File: config.mk
export PLATFORM = asap7
export DESIGN_NAME = salvo_launch_arbiter
export DESIGN_NICKNAME = d
export VERILOG_FILES = /design/src/rtl/salvo_launch_arbiter.sv
export SDC_FILE = /design/constraint.sdc
export NUM_CORES = 1
export LEC_CHECK = 0
export ABC_AREA = 1
export BUFFER_PORTS_ARGS = -buffer_cell BUFx2_ASAP7_75t_R
export CAP_MARGIN = 20
export CORE_ASPECT_RATIO = 1.2
export CORE_UTILIZATION = 26
export CORNER = TC
export CTS_CLUSTER_SIZE = 24
export DETAILED_ROUTE_END_ITERATION = 7
export GPL_TIMING_DRIVEN = 0
export PLACE_DENSITY = 0.5
export SLEW_MARGIN = 20
export SYNTH_ARGS = -nofsm -noshare
export SYNTH_HDL_FRONTEND = slang
export SYNTH_SLANG_ARGS = --single-unit
File: constraint.sdc
# times in ps, capacitances in fF
create_clock -name clk -period 330 [get_ports clk]
set_clock_uncertainty 15 [all_clocks]
set_input_delay 33 -clock clk [delete_from_list [all_inputs] [get_ports clk]]
set_output_delay 33 -clock clk [all_outputs]
set_load 1 [all_outputs]
File: src/rtl/salvo_launch_arbiter.sv
// Launcher arbiter: grants one fire requester at a time and sequences its salvo to the WCU.
// Define SALVO_ARB_ROUND_ROBIN_EN for round-robin arbitration; fixed priority otherwise.
module salvo_launch_arbiter #(
    parameter int NUM_REQ     = 3,
    parameter int SALVO_W     = 3,
    parameter int GAP_CYCLES  = 4,
    parameter int ACK_TIMEOUT = 8
) (
    input  logic                       clk,
    input  logic                       rst,
    input  logic [NUM_REQ-1:0]         req,
    input  logic [NUM_REQ*SALVO_W-1:0] req_salvo,
    input  logic                       target_locked,
    input  logic [3:0]                 remaining_missiles,
    input  logic                       launch_missile,
    output logic                       fire_command,
    output logic [NUM_REQ-1:0]         grant,
    output logic                       done,
    output logic                       abort,
    output logic [SALVO_W-1:0]         fired_count,
    output logic [2:0]                 seq_state
);

    localparam logic [2:0] ST_IDLE  = 3'd0;
    localparam logic [2:0] ST_FIRE  = 3'd1;
    localparam logic [2:0] ST_GAP   = 3'd2;
    localparam logic [2:0] ST_DONE  = 3'd3;
    localparam logic [2:0] ST_ABORT = 3'd4;

    localparam int TMR_W = $clog2(ACK_TIMEOUT);
    localparam int GAP_W = $clog2(GAP_CYCLES + 1);
    localparam int IDX_W = (NUM_REQ > 1) ? $clog2(NUM_REQ) : 1;

    logic [2:0]         state, state_nxt;
    logic [SALVO_W-1:0] shots_left, shots_nxt;
    logic [SALVO_W-1:0] fired_nxt;
    logic [TMR_W-1:0]   ack_tmr, tmr_nxt;
    logic [GAP_W-1:0]   gap_cnt, gap_nxt;
    logic [NUM_REQ-1:0] grant_nxt;
    logic               win_found;
    logic [IDX_W-1:0]   win_idx;
    logic [SALVO_W-1:0] win_salvo;
    logic               owner_req;
    logic               mag_empty;
    logic               lock_unused;

    // Lock loss surfaces as a missing launch ack, so lock itself is only observed.
    assign lock_unused = target_locked;
    assign seq_state   = state;
    assign owner_req   = |(req & grant);
    assign mag_empty   = (remaining_missiles == 4'd0);

`ifdef SALVO_ARB_ROUND_ROBIN_EN
    logic [IDX_W-1:0] last_winner;
    logic [IDX_W-1:0] rr_idx;

    always_comb begin
        win_found = 1'b0;
        win_idx   = '0;
        rr_idx    = '0;
        for (int unsigned k = 0; k < NUM_REQ; k++) begin
            rr_idx = IDX_W'((32'(last_winner) + 1 + k) % NUM_REQ);
            if (!win_found && req[rr_idx]) begin
                win_found = 1'b1;
                win_idx   = rr_idx;
            end
        end
    end

    always_ff @(posedge clk) begin
        if (rst) begin
            last_winner <= IDX_W'(NUM_REQ - 1);
        end else if (state == ST_IDLE && state_nxt == ST_FIRE) begin
            last_winner <= win_idx;
        end
    end
`else
    always_comb begin
        win_found = 1'b0;
        win_idx   = '0;
        for (int unsigned k = 0; k < NUM_REQ; k++) begin
            if (!win_found && req[IDX_W'(k)]) begin
                win_found = 1'b1;
                win_idx   = IDX_W'(k);
            end
        end
    end
`endif

    always_comb begin
        win_salvo = '0;
        for (int unsigned k = 0; k < NUM_REQ; k++) begin
            if (IDX_W'(k) == win_idx) begin
                win_salvo = req_salvo[k*SALVO_W +: SALVO_W];
            end
        end
    end

    always_comb begin
        state_nxt = state;
        shots_nxt = shots_left;
        fired_nxt = fired_count;
        tmr_nxt   = ack_tmr;
        gap_nxt   = gap_cnt;
        grant_nxt = grant;
        case (state)
            ST_IDLE: begin
                if (win_found && !mag_empty) begin
                    state_nxt = ST_FIRE;
                    shots_nxt = (win_salvo == '0) ? SALVO_W'(1) : win_salvo;
                    fired_nxt = '0;
                    tmr_nxt   = '0;
                    grant_nxt = NUM_REQ'(1) << win_idx;
                end
            end
            ST_FIRE: begin
                // A launch is counted even when an abort wins the transition this cycle.
                if (launch_missile) begin
                    fired_nxt = fired_count + 1'b1;
                    shots_nxt = shots_left - 1'b1;
                end
                if (!owner_req || (mag_empty && shots_left != '0)) begin
                    state_nxt = ST_ABORT;
                end else if (launch_missile) begin
                    if (shots_left == SALVO_W'(1)) begin
                        state_nxt = ST_DONE;
                    end else begin
                        state_nxt = ST_GAP;
                        gap_nxt   = '0;
                    end
                end else if (ack_tmr == TMR_W'(ACK_TIMEOUT - 1)) begin
                    state_nxt = ST_ABORT;
                end else begin
                    tmr_nxt = ack_tmr + 1'b1;
                end
            end
            ST_GAP: begin
                if (!owner_req || (mag_empty && shots_left != '0)) begin
                    state_nxt = ST_ABORT;
                end else if (gap_cnt == GAP_W'(GAP_CYCLES)) begin
                    state_nxt = ST_FIRE;
                    tmr_nxt   = '0;
                end else begin
                    gap_nxt = gap_cnt + 1'b1;
                end
            end
            ST_DONE:  state_nxt = ST_IDLE;
            ST_ABORT: state_nxt = ST_IDLE;
            default:  state_nxt = ST_IDLE;
        endcase
        if (state_nxt != ST_FIRE && state_nxt != ST_GAP) begin
            grant_nxt = '0;
        end
    end

    always_ff @(posedge clk) begin
        if (rst) begin
            state        <= ST_IDLE;
            shots_left   <= '0;
            ack_tmr      <= '0;
            gap_cnt      <= '0;
            fire_command <= 1'b0;
            grant        <= '0;
            done         <= 1'b0;
            abort        <= 1'b0;
            fired_count  <= '0;
        end else begin
            state        <= state_nxt;
            shots_left   <= shots_nxt;
            ack_tmr      <= tmr_nxt;
            gap_cnt      <= gap_nxt;
            fire_command <= (state_nxt == ST_FIRE);
            grant        <= grant_nxt;
            done         <= (state_nxt == ST_DONE);
            abort        <= (state_nxt == ST_ABORT);
            fired_count  <= fired_nxt;
        end
    end

endmodule

File: asap7_excerpts/config.mk
# Some lines of asap7/config.mk
# A value set with ?= is a default, which the design's own settings replace.
export DONT_USE_CELLS          = *x1p*_ASAP7* *xp*_ASAP7*
export DONT_USE_CELLS          += SDF* ICG*
export IO_PLACER_H             ?= M4
export IO_PLACER_V             ?= M5
export PLACE_DENSITY ?= 0.60
export MIN_ROUTING_LAYER       ?= M2
export MIN_CLK_ROUTING_LAYER   ?= M4
export MAX_ROUTING_LAYER       ?= M7
File: asap7_excerpts/tech.lef
# Some lines of asap7/lef/asap7_tech_1x_201209.lef
LAYER M1
  TYPE ROUTING ;
  DIRECTION VERTICAL ;
  PITCH 0.036 ;
  WIDTH 0.018 ;
END M1
LAYER M2
  TYPE ROUTING ;
  DIRECTION HORIZONTAL ;
  WIDTH 0.018 ;
  PITCH 0.045 0.036 ;
END M2
LAYER M3
  TYPE ROUTING ;
  DIRECTION VERTICAL ;
  PITCH 0.036 ;
  WIDTH 0.018 ;
END M3
LAYER M4
  TYPE ROUTING ;
  DIRECTION HORIZONTAL ;
  PITCH 0.048 ;
  WIDTH 0.024 ;
END M4
LAYER M5
  TYPE ROUTING ;
  DIRECTION VERTICAL ;
  PITCH 0.048 ;
  WIDTH 0.024 ;
END M5
LAYER M6
  TYPE ROUTING ;
  DIRECTION HORIZONTAL ;
  PITCH 0.064 ;
  WIDTH 0.032 ;
END M6
LAYER M7
  TYPE ROUTING ;
  DIRECTION VERTICAL ;
  PITCH 0.064 ;
  WIDTH 0.032 ;
  TYPE ROUTING ;
  DIRECTION VERTICAL ;
END M7
# Some lines of asap7/lef/asap7sc7p5t_28_R_1x_220121a.lef
SITE asap7sc7p5t
  CLASS CORE ;
  SIZE 0.054 BY 0.270 ;
END asap7sc7p5t
File: asap7_excerpts/setRC.tcl
# Some lines of asap7/setRC.tcl
# kohm/um and fF/um, for estimates until the routed wires are extracted.
set_layer_rc -layer M2 -resistance 4.62311E-02 -capacitance 1.84542E-01
set_layer_rc -layer M3 -resistance 3.63251E-02 -capacitance 1.53955E-01
set_layer_rc -layer M4 -resistance 2.03083E-02 -capacitance 1.89434E-01
set_layer_rc -layer M5 -resistance 1.93005E-02 -capacitance 1.71593E-01
set_layer_rc -layer M6 -resistance 1.18619E-02 -capacitance 1.76146E-01
set_layer_rc -layer M7 -resistance 1.25311E-02 -capacitance 1.47030E-01
set_wire_rc -signal -resistance 3.23151E-02 -capacitance 1.73323E-01
set_wire_rc -clock -resistance 5.13971E-02 -capacitance 1.44549E-01
File: asap7_excerpts/cells.lib
/* An excerpt, not the whole library; the values are those that the flow read. It holds, for a
   selection of cell families, the type with the most total area after synthesis of run 1. Some
   cells of the worst setup path after layout of run 1 are included. Delay tables are given for some
   arcs of that path. Of an arc's conditions, only those that set its delay on the path are kept.
   The other tables are samples, cut to their first index points. Units and nominal conditions, the
   same in each file, are given once. Everything else is left out. */
/* asap7/lib/NLDM/asap7sc7p5t_AO_RVT_TT_nldm_211120.lib.gz */
library (asap7sc7p5t_AO_RVT_TT_nldm_211120) {
  delay_model : table_lookup;
  capacitive_load_unit (1,ff);
  leakage_power_unit : "1pW";
  time_unit : "1ps";
  voltage_unit : "1V";
  input_threshold_pct_fall : 50;
  input_threshold_pct_rise : 50;
  nom_temperature : 25;
  nom_voltage : 0.7;
  output_threshold_pct_fall : 50;
  output_threshold_pct_rise : 50;
  slew_lower_threshold_pct_fall : 10;
  slew_lower_threshold_pct_rise : 10;
  slew_upper_threshold_pct_fall : 90;
  slew_upper_threshold_pct_rise : 90;
  operating_conditions (PVT_0P7V_25C) {
    process : 1;
    temperature : 25;
    voltage : 0.7;
  }
  power_lut_template (power_template_7x7_x1) {
    variable_1 : input_transition_time;
    variable_2 : total_output_net_capacitance;
  }
  cell (AOI21x1_ASAP7_75t_R) {
    area : 0.11664;
    leakage_power () {
      value : 126.959;
    }
    pin (Y) {
      direction : output;
      function : "(!A1 * !B) + (!A2 * !B)";
      internal_power () {
        related_pin : "B";
        when : "(!A1 * !A2)";
        rise_power (power_template_7x7_x1) {
          index_1 ("5, 10");
          index_2 ("0.36, 0.72, 1.44");
          values ( \
            "0.253657, 0.257604, 0.26242", \
            "0.247912, 0.252821, 0.257262" \
          );
        }
      }
    }
    pin (A1) {
      direction : input;
      capacitance : 1.11252;
    }
    pin (A2) {
      direction : input;
      capacitance : 0.963289;
    }
    pin (B) {
      direction : input;
      capacitance : 1.13437;
    }
  }
}
/* asap7/lib/NLDM/asap7sc7p5t_INVBUF_RVT_TT_nldm_220122.lib.gz */
library (asap7sc7p5t_INVBUF_RVT_TT_nldm_211120) {
  lu_table_template (delay_template_7x7_x1) {
    variable_1 : input_net_transition;
    variable_2 : total_output_net_capacitance;
  }
  cell (INVx5_ASAP7_75t_R) {
    area : 0.10206;
    pin (Y) {
      direction : output;
      function : "!A";
      timing () {
        related_pin : "A";
        timing_sense : negative_unate;
        timing_type : combinational;
        cell_fall (delay_template_7x7_x1) {
          index_1 ("5, 10, 20, 40, 80, 160, 320");
          index_2 ("2.88, 5.76, 11.52, 23.04, 46.08, 92.16, 184.32");
          values ( \
            "5.39867, 7.35245, 11.1407, 18.7391, 33.7975, 63.9166, 124.243", \
            "6.9175, 9.04748, 12.8291, 20.3205, 35.5168, 65.5972, 125.824", \
            "8.99907, 11.9048, 16.3926, 24.0205, 38.9911, 69.0751, 129.361", \
            "11.7272, 15.7942, 21.9666, 31.1393, 46.2684, 76.5042, 136.898", \
            "15.1485, 20.7386, 29.2722, 41.9583, 60.3366, 90.7784, 150.925", \
            "19.4751, 27.2404, 38.8749, 56.4584, 81.9166, 119.241, 180.032", \
            "24.3913, 35.0684, 51.1688, 75.0893, 110.139, 161.462, 236.435" \
          );
        }
      }
    }
    pin (A) {
      direction : input;
      capacitance : 2.90749;
    }
  }
}
/* asap7/lib/NLDM/asap7sc7p5t_OA_RVT_TT_nldm_211120.lib.gz */
library (asap7sc7p5t_OA_RVT_TT_nldm_211120) {
  lu_table_template (delay_template_7x7_x1) {
    variable_1 : input_net_transition;
    variable_2 : total_output_net_capacitance;
  }
  cell (OAI21x1_ASAP7_75t_R) {
    area : 0.11664;
    pin (Y) {
      direction : output;
      function : "(!A1 * !A2) + (!B)";
      timing () {
        related_pin : "B";
        timing_sense : negative_unate;
        timing_type : combinational;
        when : "(!A1 * A2)";
        cell_fall (delay_template_7x7_x1) {
          index_1 ("5, 10, 20, 40, 80, 160, 320");
          index_2 ("0.72, 1.44, 2.88, 5.76, 11.52, 23.04, 46.08");
          values ( \
            "8.22744, 10.3949, 14.5718, 22.8155, 39.2879, 71.8663, 137.19", \
            "9.81541, 11.8825, 16.1018, 24.424, 40.7615, 73.4679, 138.733", \
            "12.418, 15.0063, 19.373, 27.5656, 44.0847, 76.5652, 142.019", \
            "15.9785, 19.4435, 25.0625, 34.3845, 50.7779, 83.1818, 148.368", \
            "20.6534, 25.3402, 32.9824, 45.1841, 64.108, 96.8758, 162.109", \
            "26.772, 32.9743, 43.1117, 59.5788, 85.2036, 123.983, 189.428", \
            "34.6669, 42.8067, 56.4126, 78.2367, 112.787, 164.733, 242.815" \
          );
        }
      }
    }
    pin (A1) {
      direction : input;
      capacitance : 1.1124;
    }
    pin (A2) {
      direction : input;
      capacitance : 0.952497;
    }
    pin (B) {
      direction : input;
      capacitance : 1.25069;
    }
  }
}
/* asap7/lib/NLDM/asap7sc7p5t_SEQ_RVT_TT_nldm_220123.lib */
library (asap7sc7p5t_SEQ_RVT_TT_nldm_220123) {
  power_lut_template (passive_power_template_7x1) {
    variable_1 : input_transition_time;
  }
  cell (DFFHQNx1_ASAP7_75t_R) {
    area : 0.2916;
    leakage_power () {
      value : 229.737;
    }
    pin (QN) {
      direction : output;
      function : "IQN";
    }
    pin (CLK) {
      direction : input;
      capacitance : 0.474736;
      internal_power () {
        when : "(!D * !QN)";
        fall_power (passive_power_template_7x1) {
          index_1 ("5, 10, 20");
          values ( \
            "0.573837, 0.570405, 0.564506" \
          );
        }
      }
    }
    pin (D) {
      direction : input;
      capacitance : 0.558822;
    }
    ff (IQN,IQNN) {
      clocked_on : "CLK";
      next_state : "!D";
    }
  }
}
/* asap7/lib/NLDM/asap7sc7p5t_SIMPLE_RVT_TT_nldm_211120.lib.gz */
library (asap7sc7p5t_SIMPLE_RVT_TT_nldm_211120) {
  cell (NAND2x1_ASAP7_75t_R) {
    area : 0.08748;
    leakage_power () {
      value : 91.2355;
    }
    pin (Y) {
      direction : output;
      function : "(!A) + (!B)";
    }
    pin (A) {
      direction : input;
      capacitance : 0.990183;
    }
    pin (B) {
      direction : input;
      capacitance : 0.990331;
    }
  }
  cell (NOR2x1_ASAP7_75t_R) {
    area : 0.08748;
    leakage_power () {
      value : 82.0628;
    }
    pin (Y) {
      direction : output;
      function : "(!A * !B)";
    }
    pin (A) {
      direction : input;
      capacitance : 1.00136;
    }
    pin (B) {
      direction : input;
      capacitance : 1.01718;
    }
  }
}
== Use of the excerpt's cells after synthesis of run 1 ==
Instances and area
  DFFHQNx1: number 20, total area 5.832 sq um
  AOI21x1: number 23, total area 2.683 sq um
  NAND2x1: number 26, total area 2.274 sq um
  NOR2x1: number 18, total area 1.575 sq um
  OAI21x1: number 7, total area 0.816 sq um
  INVx5: number 1, total area 0.102 sq um
  types not in the excerpt (17): number 101, total area 9.579 sq um
  total: number 196, total area 22.861 sq um

== Cell delays on the worst setup path of the routed design of run 1 ==
Extracted parasitics: loads include the wires, and delays are computed at the effective capacitance, not at the whole load.
Start of the path
  kind: flip-flop to flip-flop
  clock arrival at the launching flip-flop: 46.7 ps
Arc by arc
  DFFHQNx1: timing arc CLK to QN, transitions rise to rise, wire delay to the input 0.0 ps, slew at the input 35.6 ps, fanout 4, output load 6.22 fF, arc delay 83.9 ps
  NAND2x2: timing arc A to Y, transitions rise to fall, wire delay to the input 0.5 ps, slew at the input 66.4 ps, fanout 2, output load 2.86 fF, arc delay 18.8 ps
  NOR2x2: timing arc B to Y, transitions fall to rise, wire delay to the input 0.2 ps, slew at the input 23.4 ps, fanout 4, output load 6.35 fF, arc delay 23.8 ps
  INVx5: timing arc A to Y, transitions rise to fall, wire delay to the input 0.7 ps, slew at the input 39.6 ps, fanout 6, output load 7.23 fF, arc delay 16.7 ps
  NAND2x2: timing arc A to Y, transitions fall to rise, wire delay to the input 0.8 ps, slew at the input 20.9 ps, fanout 2, output load 2.47 fF, arc delay 18.1 ps
  OAI21x1: timing arc B to Y, transitions rise to fall, wire delay to the input 0.1 ps, slew at the input 19.5 ps, fanout 9, output load 11.97 fF, arc delay 43.9 ps
  NAND2x2: timing arc B to Y, transitions fall to rise, wire delay to the input 1.1 ps, slew at the input 83.0 ps, fanout 3, output load 3.17 fF, arc delay 32.3 ps
  OAI21x1: timing arc A2 to Y, transitions rise to fall, wire delay to the input 0.2 ps, slew at the input 35.3 ps, fanout 1, output load 1.16 fF, arc delay 15.0 ps
  AOI21x1: timing arc A1 to Y, transitions fall to rise, wire delay to the input 0.1 ps, slew at the input 16.3 ps, fanout 1, output load 0.75 fF, arc delay 12.5 ps
End of the path
  arrival time: 315.4 ps
  data required time: 348.0 ps
  slack: 32.6 ps

==> metrics.yaml, run 1 <==
route:
  wl_m4_microns: 34
  num_vias: 1568
  wl_per_cell_microns: 1.32
  drt_wl_total_microns: 402
  drc: 0
  antenna_left: 0
  m3_length_microns: 177
  drt_iter0_drc: 2
  drtPass1Iterations: 2
  wl_m2_microns: 183
  vias_per_cell: 5.16
global_routing:
  grt_pass1_wl_microns: 683
  grt_use_total_pct: 4.07
  grt_pass1_vias: 1578
  gr-total-overflow: 0
  grt_start_max_net_pins: 11
worst_setup_path:
  r2r_end: "ack_tmr[1]$_SDFFE_PP0P_"
  ff2ff_path_depth: 8
  endpoint_kind: "flip-flop"
  timing.rr.start: "seq_state[1]$_SDFF_PP0_"
  worstPathMaxFanout: 9
  r2r_slack_ps: 33
  worst_ep_arrival_time_ps: 315
  cp.required_ps: 348
  crit_path_start_kind: "flip-flop"
  path_class: "reg2reg"
power:
  ir_drop_v: 0.00149
  powerDensity_mw_per_mm2: 7390
  cellLeakagePower_nw: 22.1
sta:
  rsz0062_at_grt: "false"
  hold_viol_final: 0
  timing.fmax_mhz: 3360
  setup_tns_ps: 0
  period_share_pct: 90.1
  layout_setup_ws_ps: 32.6
  relSlewSlack_pct: 63.3
  timing.final.crit_period_ps: 297
  tightest_slew_ps: 117
  setup_violations: 0
  finalMaxSlewViolations: 0
job:
  drv_cap: 0
place:
  io_buffers: 30
  pre_cts_slack_ps: 35.9
  hpwl_microns: 344
  gp_congestion: 0.529
synthesis:
  synth_area_sq_um: 22.9
  synth.distinct_cells: 23
  ys_ff_latch: 20
  syn_area_per_cell_sq_um: 0.117
  yosysWarnings: 1
  netlist_instances: 196
  yosysSeqAreaShare_pct: 25.5
  syn-num-nets: 216
die:
  io_pins: 32
  core_sq_um: 85.2
  chipWidth_microns: 10.6
  rows: 37
  dieArea_sq_um: 130
  start_util_pct: 26.8
  die_y_microns: 12.3
cells_and_area:
  fill_cells: 445
  drive_gt1_share_pct: 31.7
  diodes: 0
  area_delta_synth_final_pct: 20.3
  multi_input_area_sq_um: 15.1
  num-nets-final: 252
  regArea_sq_um: 5.83
clocking:
  cts_tree: "done"
  clk_pin_slew_worst_paths_ps: 36
  clkLatencyLatePin_ps: 47
  cts-root-buf: "BUFx2"
  clock_sinks: 20
  max-clock-path-buffers: 2
  numCtsBuffers: 3
  cts_setup_buffers: 0
  cts-htree-levels: 1
min_path:
  hp-start: "req_salvo[8]"
  hp-class: "in2reg"
  hold_end: "shots_left[0]$_SDFFE_PP0P_"
  whs_path_depth: 4
status:
  outcome: "finished clean"
cells in the final DEF (no fill, tap or decap), drive strengths merged:
| master | count |
|---|---|
| NAND2 | 30 |
| AOI22 | 1 |
| NOR2 | 23 |
| DFFHQN | 20 |
| NAND3 | 13 |
| AOI21 | 23 |
| BUF | 38 |
| OA21 | 5 |
| AND2 | 10 |
| INV | 32 |
| OR2 | 2 |
| NOR3 | 1 |
| AND3 | 6 |
| OAI21 | 7 |
| XOR2 | 1 |
| AO21 | 15 |
| OR3 | 3 |
what timing repair did:
action,in CTS,in global routing
hold endpoints to repair,1,0
hold buffers,1,0
gates resized for setup,0,0
worst max-delay path, stage by stage (launching register included):
cell and delay, ps:
DFFHQNx1 84, NAND2x2 19, NOR2x2 24, INVx5 17, NAND2x2 18, OAI21x1 44
NAND2x2 32, OAI21x1 15, AOI21x1 12
flip-flops by register name, summed over array words and instances (netlist names):
signal,cells
done,1
grant,3
ack_tmr,3
gap_cnt,3
abort,1
shots_left,3
fired_count,3
fire_command,1
seq_state,2
per-stage QoR:
step / total power [mW] / utilization (%) / hold slack [ps] / instances / instance area [sq um]
after global placement: 0.176 / 31.9 / 48.2 / 300 / 27.2
after floorplan: 0.160 / - / 27.2 / 196 / 22.9
final: 0.203 / 32.3 / 3.96 / 304 / 27.5
after global routing: 0.212 / 32.3 / 3.37 / 304 / 27.5
after CTS: 0.206 / 32.3 / 3.52 / 304 / 27.5
after detailed placement: 0.176 / 31.9 / 48.0 / 300 / 27.2
how the worst max path moves through the flow:
stage / start / endpoint / slack (ps) / cells after the start
2_1_floorplan: seq_state[1]$_SDFF_PP0_ / gap_cnt[0]$_SDFFE_PP0P_ / 54 / 6
5_1_grt: seq_state[1]$_SDFF_PP0_ / ack_tmr[0]$_SDFFE_PP0P_ / 21 / 8
3_5_place_dp: seq_state[1]$_SDFF_PP0_ / fired_count[1]$_SDFFE_PP0P_ / 36 / 7
3_3_place_gp: seq_state[1]$_SDFF_PP0_ / fired_count[1]$_SDFFE_PP0P_ / 35 / 7
6_report: seq_state[1]$_SDFF_PP0_ / ack_tmr[1]$_SDFFE_PP0P_ / 33 / 8
4_1_cts: seq_state[1]$_SDFF_PP0_ / ack_tmr[1]$_SDFFE_PP0P_ / 33 / 8
power by group:
group          switching, mW  internal (mW)
logic                 0.0528         0.0320
registers            0.00664         0.0798
clock network         0.0224        0.00954
metal layers:
layer  vias up  share of wire [%]  track usage (%)
M6           0                  0                0
M5           0                1.7             1.00
M7           -                  0                0
M1         693                  -                -
M4           7                8.5             1.98
M2         815                 46             9.45
M3          53                 44             7.53
final cells by class:
cell class	instances	area share, %
multi-input cells	140	55.0
repair buffers	31	8.22
inverters	32	5.57
flip-flops and latches	20	21.2
plain buffers	4	1.33
clock buffers	3	0.795
well taps	74	7.85
cells by family after synthesis:
logic type             Yosys count  share of synthesized area [%]
flip-flops                      20                           25.5
AO/OA/AOI/OAI                   51                           23.9
AND/OR/NAND/NOR                 88                           41.6
XOR/XNOR                         1                          0.702
buffers and inverters           36                           8.29
synth_stat cells:
master / n / area, sq um
OR3x1: 3 / 0.262
AND2x2: 10 / 0.875
XOR2x2: 1 / 0.160
NAND3x1: 11 / 1.76
AOI21x1: 23 / 2.68
INVx2: 5 / 0.292
NAND3x2: 2 / 0.583
AO21x1: 15 / 1.31
NOR3x1: 1 / 0.160
OR2x2: 2 / 0.175
AND3x1: 6 / 0.525
BUFx6f: 1 / 0.146
OA21x2: 5 / 0.510
BUFx2: 3 / 0.219
NOR2x1: 18 / 1.57
NOR2x2: 5 / 0.729
AOI22x1: 1 / 0.146
INVx1: 26 / 1.14
NAND2x2: 4 / 0.583
NAND2x1: 26 / 2.27
INVx5: 1 / 0.102
OAI21x1: 7 / 0.816
DFFHQNx1: 20 / 5.83
No activity file was read; power rests on OpenSTA's default activity.
==> run 2: changes to the inputs <==
--- a/config.mk
+++ b/config.mk
@@ -9,12 +9,12 @@
 export BUFFER_PORTS_ARGS = -buffer_cell BUFx2_ASAP7_75t_R
 export CAP_MARGIN = 20
 export CORE_ASPECT_RATIO = 1.2
-export CORE_UTILIZATION = 26
+export CORE_UTILIZATION = 56
 export CORNER = TC
 export CTS_CLUSTER_SIZE = 24
 export DETAILED_ROUTE_END_ITERATION = 7
 export GPL_TIMING_DRIVEN = 0
-export PLACE_DENSITY = 0.5
+export PLACE_DENSITY = 0.86
 export SLEW_MARGIN = 20
 export SYNTH_ARGS = -nofsm -noshare
 export SYNTH_HDL_FRONTEND = slang
==> metrics.yaml, run 2 (synthesized netlist as in run 1, its figures left out) <==
status:
  outcome: "finished clean"
power:
  ir_drop_v: 0.00477
  powerDensity_mw_per_mm2: 7800
  cellLeakagePower_nw: 22.2
  power.total_mw: 0.210
worst_setup_path:
  r2r_end: "ack_tmr[0]$_SDFFE_PP0P_"
  path_depth: 8
  path_cells: "NAND2x2, NOR2x2, INVx5, NAND2x2, OAI21x1, NAND2x2, OAI21x1, AOI21x1"
  r2r_slack_ps: 35
  path_class: "reg2reg"
  worstPathMaxFanout: 9
  endpoint_kind: "flip-flop"
  critical-path-max-stage-delay_ps: 83
  worst-path-buf-inv: 1
  timing.critical_path.mode_cell: "NAND2x2"
  crit_family: "simple AND/OR/NAND/NOR gates"
  setup.worst_path.end: "ack_tmr[0]$_SDFFE_PP0P_"
  cp.required_ps: 350
  crit_path_start_kind: "flip-flop"
  ff2ff_path_depth: 8
  cp_slowest_cell: "DFFHQNx1"
  startpoint: "seq_state[1]$_SDFF_PP0_"
  worst_ep_arrival_time_ps: 315
  timing.rr.start: "seq_state[1]$_SDFF_PP0_"
die:
  die_y_microns: 9.00
  start_util_pct: 58.6
  rows: 25
  io_pins: 32
  core_sq_um: 39.0
  chipWidth_microns: 7.83
  dieArea_sq_um: 70.5
clocking:
  cts-htree-levels: 1
  numCtsBuffers: 3
  clock_sinks: 20
  cts_resized: 0
  cts_setup_buffers: 0
  max-clock-path-buffers: 2
  clk_pin_slew_worst_paths_ps: 36
  clkLatencyLatePin_ps: 49
  cts_tree: "done"
  cts-root-buf: "BUFx2"
cells_and_area:
  final_common_cell: "BUFx2"
  area_delta_synth_final_pct: 17.7
  num-nets-final: 252
  fill_cells: 228
  drive_gt1_share_pct: 32.0
  layout_common_cells: "37 x BUFx2, 26 x INVx1, 26 x NAND2x1"
  diodes: 0
route:
  num_vias: 1620
  vias_per_cell: 5.77
  drt_wl_total_microns: 361
  antenna_left: 0
  drtPass1Iterations: 2
  drc: 0
  wl_per_cell_microns: 1.28
  drt_iter0_drc: 14
sta:
  relSlewSlack_pct: 63.9
  hold_viol_final: 0
  timing.final.crit_period_ps: 295
  setup_tns_ps: 0
  tightest_slew_ps: 115
  period_share_pct: 89.3
  setup_violations: 0
  timing.fmax_mhz: 3390
  finalMaxSlewViolations: 0
  rsz0062_at_grt: "false"
global_routing:
  grt_pass1_wl_microns: 617
  gr-total-overflow: 0
  grt_pass1_vias: 1605
  grt_use_total_pct: 6.84
  grt_start_max_net_pins: 12
min_path:
  hp-class: "in2reg"
place:
  io_buffers: 30
  hpwl_microns: 306
  gp_congestion: 0.492
job:
  drv_cap: 0
[run 2: cell count changes in the layout (fill, tap and decap cells not counted), sizes merged]
cell,previous run,this run
BUF,38,39
[run 2: worst min-delay path by stage]
stage	slack (ps)	cells past startpoint	to	startpoint
2_1_floorplan	27	2	shots_left[0]$_SDFFE_PP0P_	rst
3_3_place_gp	47	3	shots_left[0]$_SDFFE_PP0P_	rst
3_5_place_dp	47	3	shots_left[0]$_SDFFE_PP0P_	rst
4_1_cts	2	3	abort$_SDFF_PP0_	launch_missile
5_1_grt	2	3	abort$_SDFF_PP0_	launch_missile
6_report	2	3	abort$_SDFF_PP0_	launch_missile
[run 2: layer usage]
metal	global-route usage, %	wire, microns
M2	13.5	139
M3	14.2	175
M4	2.80	33
M5	2.72	14
M6	0	0
M7	0	0
[run 2: area by class of cell]
cell class / count / area (sq um) / area share (%)
inverters: 32 / 1.53 / 5.69
flip-flops and latches: 20 / 5.83 / 21.7
well taps: 50 / 1.46 / 5.42
plain buffers: 4 / 0.365 / 1.35
multi-input cells: 140 / 15.1 / 56.2
clock buffers: 4 / 0.335 / 1.25
repair buffers: 31 / 2.26 / 8.40
[run 2: worst reg2reg max path: cells and delay by family, from the launching register on]
kind | cells | stage delay, ps
compound gates | 3 | 73
buf+inv | 1 | 17
flops | 1 | 83
simple gates | 4 | 94
[run 2: repair_timing]
action | CTS | global route
hold buffers | 1 | 0
hold endpoints to repair | 1 | 0
setup endpoints to repair | 0 | 0
[run 2: report_power, final]
group          switching (mW)  internal, mW  leakage [nW]  total, mW
Sequential            0.00661        0.0798          4.44     0.0864
Clock                  0.0239        0.0149         0.341     0.0388
Combinational          0.0528        0.0320          17.5     0.0847
Total                  0.0833         0.127          22.2      0.210
[run 2: metrics by stage]
step | area, sq um | hold slack, ps | worst slack (ps) | util, % | std cells
finish | 26.9 | 2.42 | 35.2 | 69.0 | 281
global route | 26.9 | 2.31 | 26.2 | 69.0 | 281
CTS | 26.9 | 2.33 | 34.4 | 69.0 | 281
detailed placement | 26.5 | 47.2 | 38.1 | 68.0 | 276
global placement | 26.5 | 47.1 | 40.4 | 68.0 | 276
floorplan | 22.9 | 27.2 | 54.4 | - | 196
==> run 3: changes to the inputs <==
--- a/config.mk
+++ b/config.mk
@@ -9,12 +9,12 @@
 export BUFFER_PORTS_ARGS = -buffer_cell BUFx2_ASAP7_75t_R
 export CAP_MARGIN = 20
 export CORE_ASPECT_RATIO = 1.2
-export CORE_UTILIZATION = 56
+export CORE_UTILIZATION = 60
 export CORNER = TC
-export CTS_CLUSTER_SIZE = 24
+export CTS_CLUSTER_SIZE = 14
 export DETAILED_ROUTE_END_ITERATION = 7
 export GPL_TIMING_DRIVEN = 0
-export PLACE_DENSITY = 0.86
+export PLACE_DENSITY = 0.91
 export SLEW_MARGIN = 20
 export SYNTH_ARGS = -nofsm -noshare
 export SYNTH_HDL_FRONTEND = slang
==> constraint.sdc (replaced) <==
# times in ps, capacitances in fF
create_clock -name clk -period 351 [get_ports clk]
set_clock_uncertainty 15 [all_clocks]
set_input_delay 35.1 -clock clk [delete_from_list [all_inputs] [get_ports clk]]
set_output_delay 35.1 -clock clk [all_outputs]
set_load 1 [all_outputs]
==> metrics.yaml, run 3 (synthesized netlist as in run 1, its figures left out) <==
status:
  outcome: "finished clean"
die:
  start_util_pct: 63.4
  chipWidth_microns: 7.63
  rows: 24
  core_sq_um: 36.0
  die_y_microns: 8.76
  dieArea_sq_um: 66.9
  io_pins: 32
sta:
  setup_tns_ps: 0
  setup_violations: 0
  period_share_pct: 84.7
  timing.fmax_mhz: 3360
  relSlewSlack_pct: 63.4
  rsz0062_at_grt: "false"
  hold_viol_final: 0
  timing.final.crit_period_ps: 297
  finalMaxSlewViolations: 0
  tightest_slew_ps: 117
place:
  gp_congestion: 0.506
  io_buffers: 30
  hpwl_microns: 318
route:
  drt_iter0_drc: 43
  vias_per_cell: 5.72
  wl_per_cell_microns: 1.36
  drtPass1Iterations: 2
  antenna_left: 0
  drc: 0
  drt_wl_total_microns: 380
  num_vias: 1597
global_routing:
  grt-busiest-layer: "M3"
  grt_pass1_wl_microns: 668
  use_m4_pct: 3.71
  grt_start_max_net_pins: 12
  grt_use_total_pct: 7.43
  gr-total-overflow: 0
  grt_util_m2_pct: 15.3
  use_m3_pct: 15.4
  grt_pass1_vias: 1609
min_path:
  hp-start: "launch_missile"
  hp-class: "in2reg"
power:
  cellLeakagePower_nw: 22.2
  powerDensity_mw_per_mm2: 7330
  ir_drop_v: 0.00478
worst_setup_path:
  cp.required_ps: 369
  path_class: "reg2reg"
  crit_path_start_kind: "flip-flop"
  endpoint_kind: "flip-flop"
  startpoint: "abort$_SDFF_PP0_"
  worstPathMaxFanout: 9
  worst_ep_arrival_time_ps: 315
  timing.rr.start: "abort$_SDFF_PP0_"
cells_and_area:
  drive_gt1_share_pct: 32.0
  area_delta_synth_final_pct: 17.5
  diodes: 0
  num-nets-final: 252
  post-route-util_pct: 74.5
  layout_common_cells: "37 x BUFx2, 26 x INVx1, 26 x NAND2x1"
  final_common_cell: "BUFx2"
  fill_cells: 197
clocking:
  clkLatencyLatePin_ps: 47
  clock_sinks: 20
  max-clock-path-buffers: 2
  cts-htree-levels: 1
  clk_pin_slew_worst_paths_ps: 35
  cts_tree: "done"
  numCtsBuffers: 3
  cts-root-buf: "BUFx2"
  cts_resized: 0
job:
  drv_cap: 0
## run 3: final timing paths
check / to / slack (ps) / cells past startpoint
max reg2reg: ack_tmr[2]$_SDFFE_PP0P_ / 54 / 8
max: ack_tmr[2]$_SDFFE_PP0P_ / 54 / 8
min reg2reg: gap_cnt[2]$_SDFFE_PP0P_ / 51 / 2
min: abort$_SDFF_PP0_ / 6 / 3
## run 3: timing repair
action,CTS,global route
setup buffers,0,0
hold endpoints to repair,1,0
hold buffers,1,0
## run 3: area by class of cell
type | instances | area [sq um] | area share, %
plain buffers | 4 | 0.365 | 1.36
clock buffers | 4 | 0.335 | 1.25
inverters | 32 | 1.53 | 5.70
multi-input cells | 140 | 15.1 | 56.4
flip-flops and latches | 20 | 5.83 | 21.7
well taps | 48 | 1.40 | 5.21
repair buffers | 31 | 2.26 | 8.41
## run 3: routing by layer
metal	vias to the layer above	part of all wire [%]	wire length [microns]
M7	-	0	0
M3	65	49	187
M5	0	1.8	7
M4	12	10	38
M6	0	0	0
M1	695	-	-
M2	825	38	146
## run 3: stage by stage
stage          total power [mW]  cell area [sq um]  hold slack [ps]  cells  worst slack [ps]
2_1_floorplan             0.150               22.9             29.3    196              75.4
3_5_place_dp              0.164               26.4             49.5    274              59.9
5_1_grt                   0.203               26.9             5.00    279              45.2
4_1_cts                   0.198               26.9             5.46    279              55.0
6_report                  0.197               26.9             6.10    279              53.7
3_3_place_gp              0.163               26.4             49.1    274              61.9
## run 3: worst max-delay path, stage by stage, from the launching register on
cell and delay [ps]:
DFFHQNx1 82, NAND2x2 19, NOR2x2 24, INVx5 17, NAND2x2 18, OAI21x1 44
NAND2x2 33, OAI21x1 15, AOI21x1 13
## run 3: where the power goes
part           internal (mW)  switching [mW]
Combinational         0.0301          0.0502
Sequential            0.0750         0.00620
Clock                 0.0140          0.0214
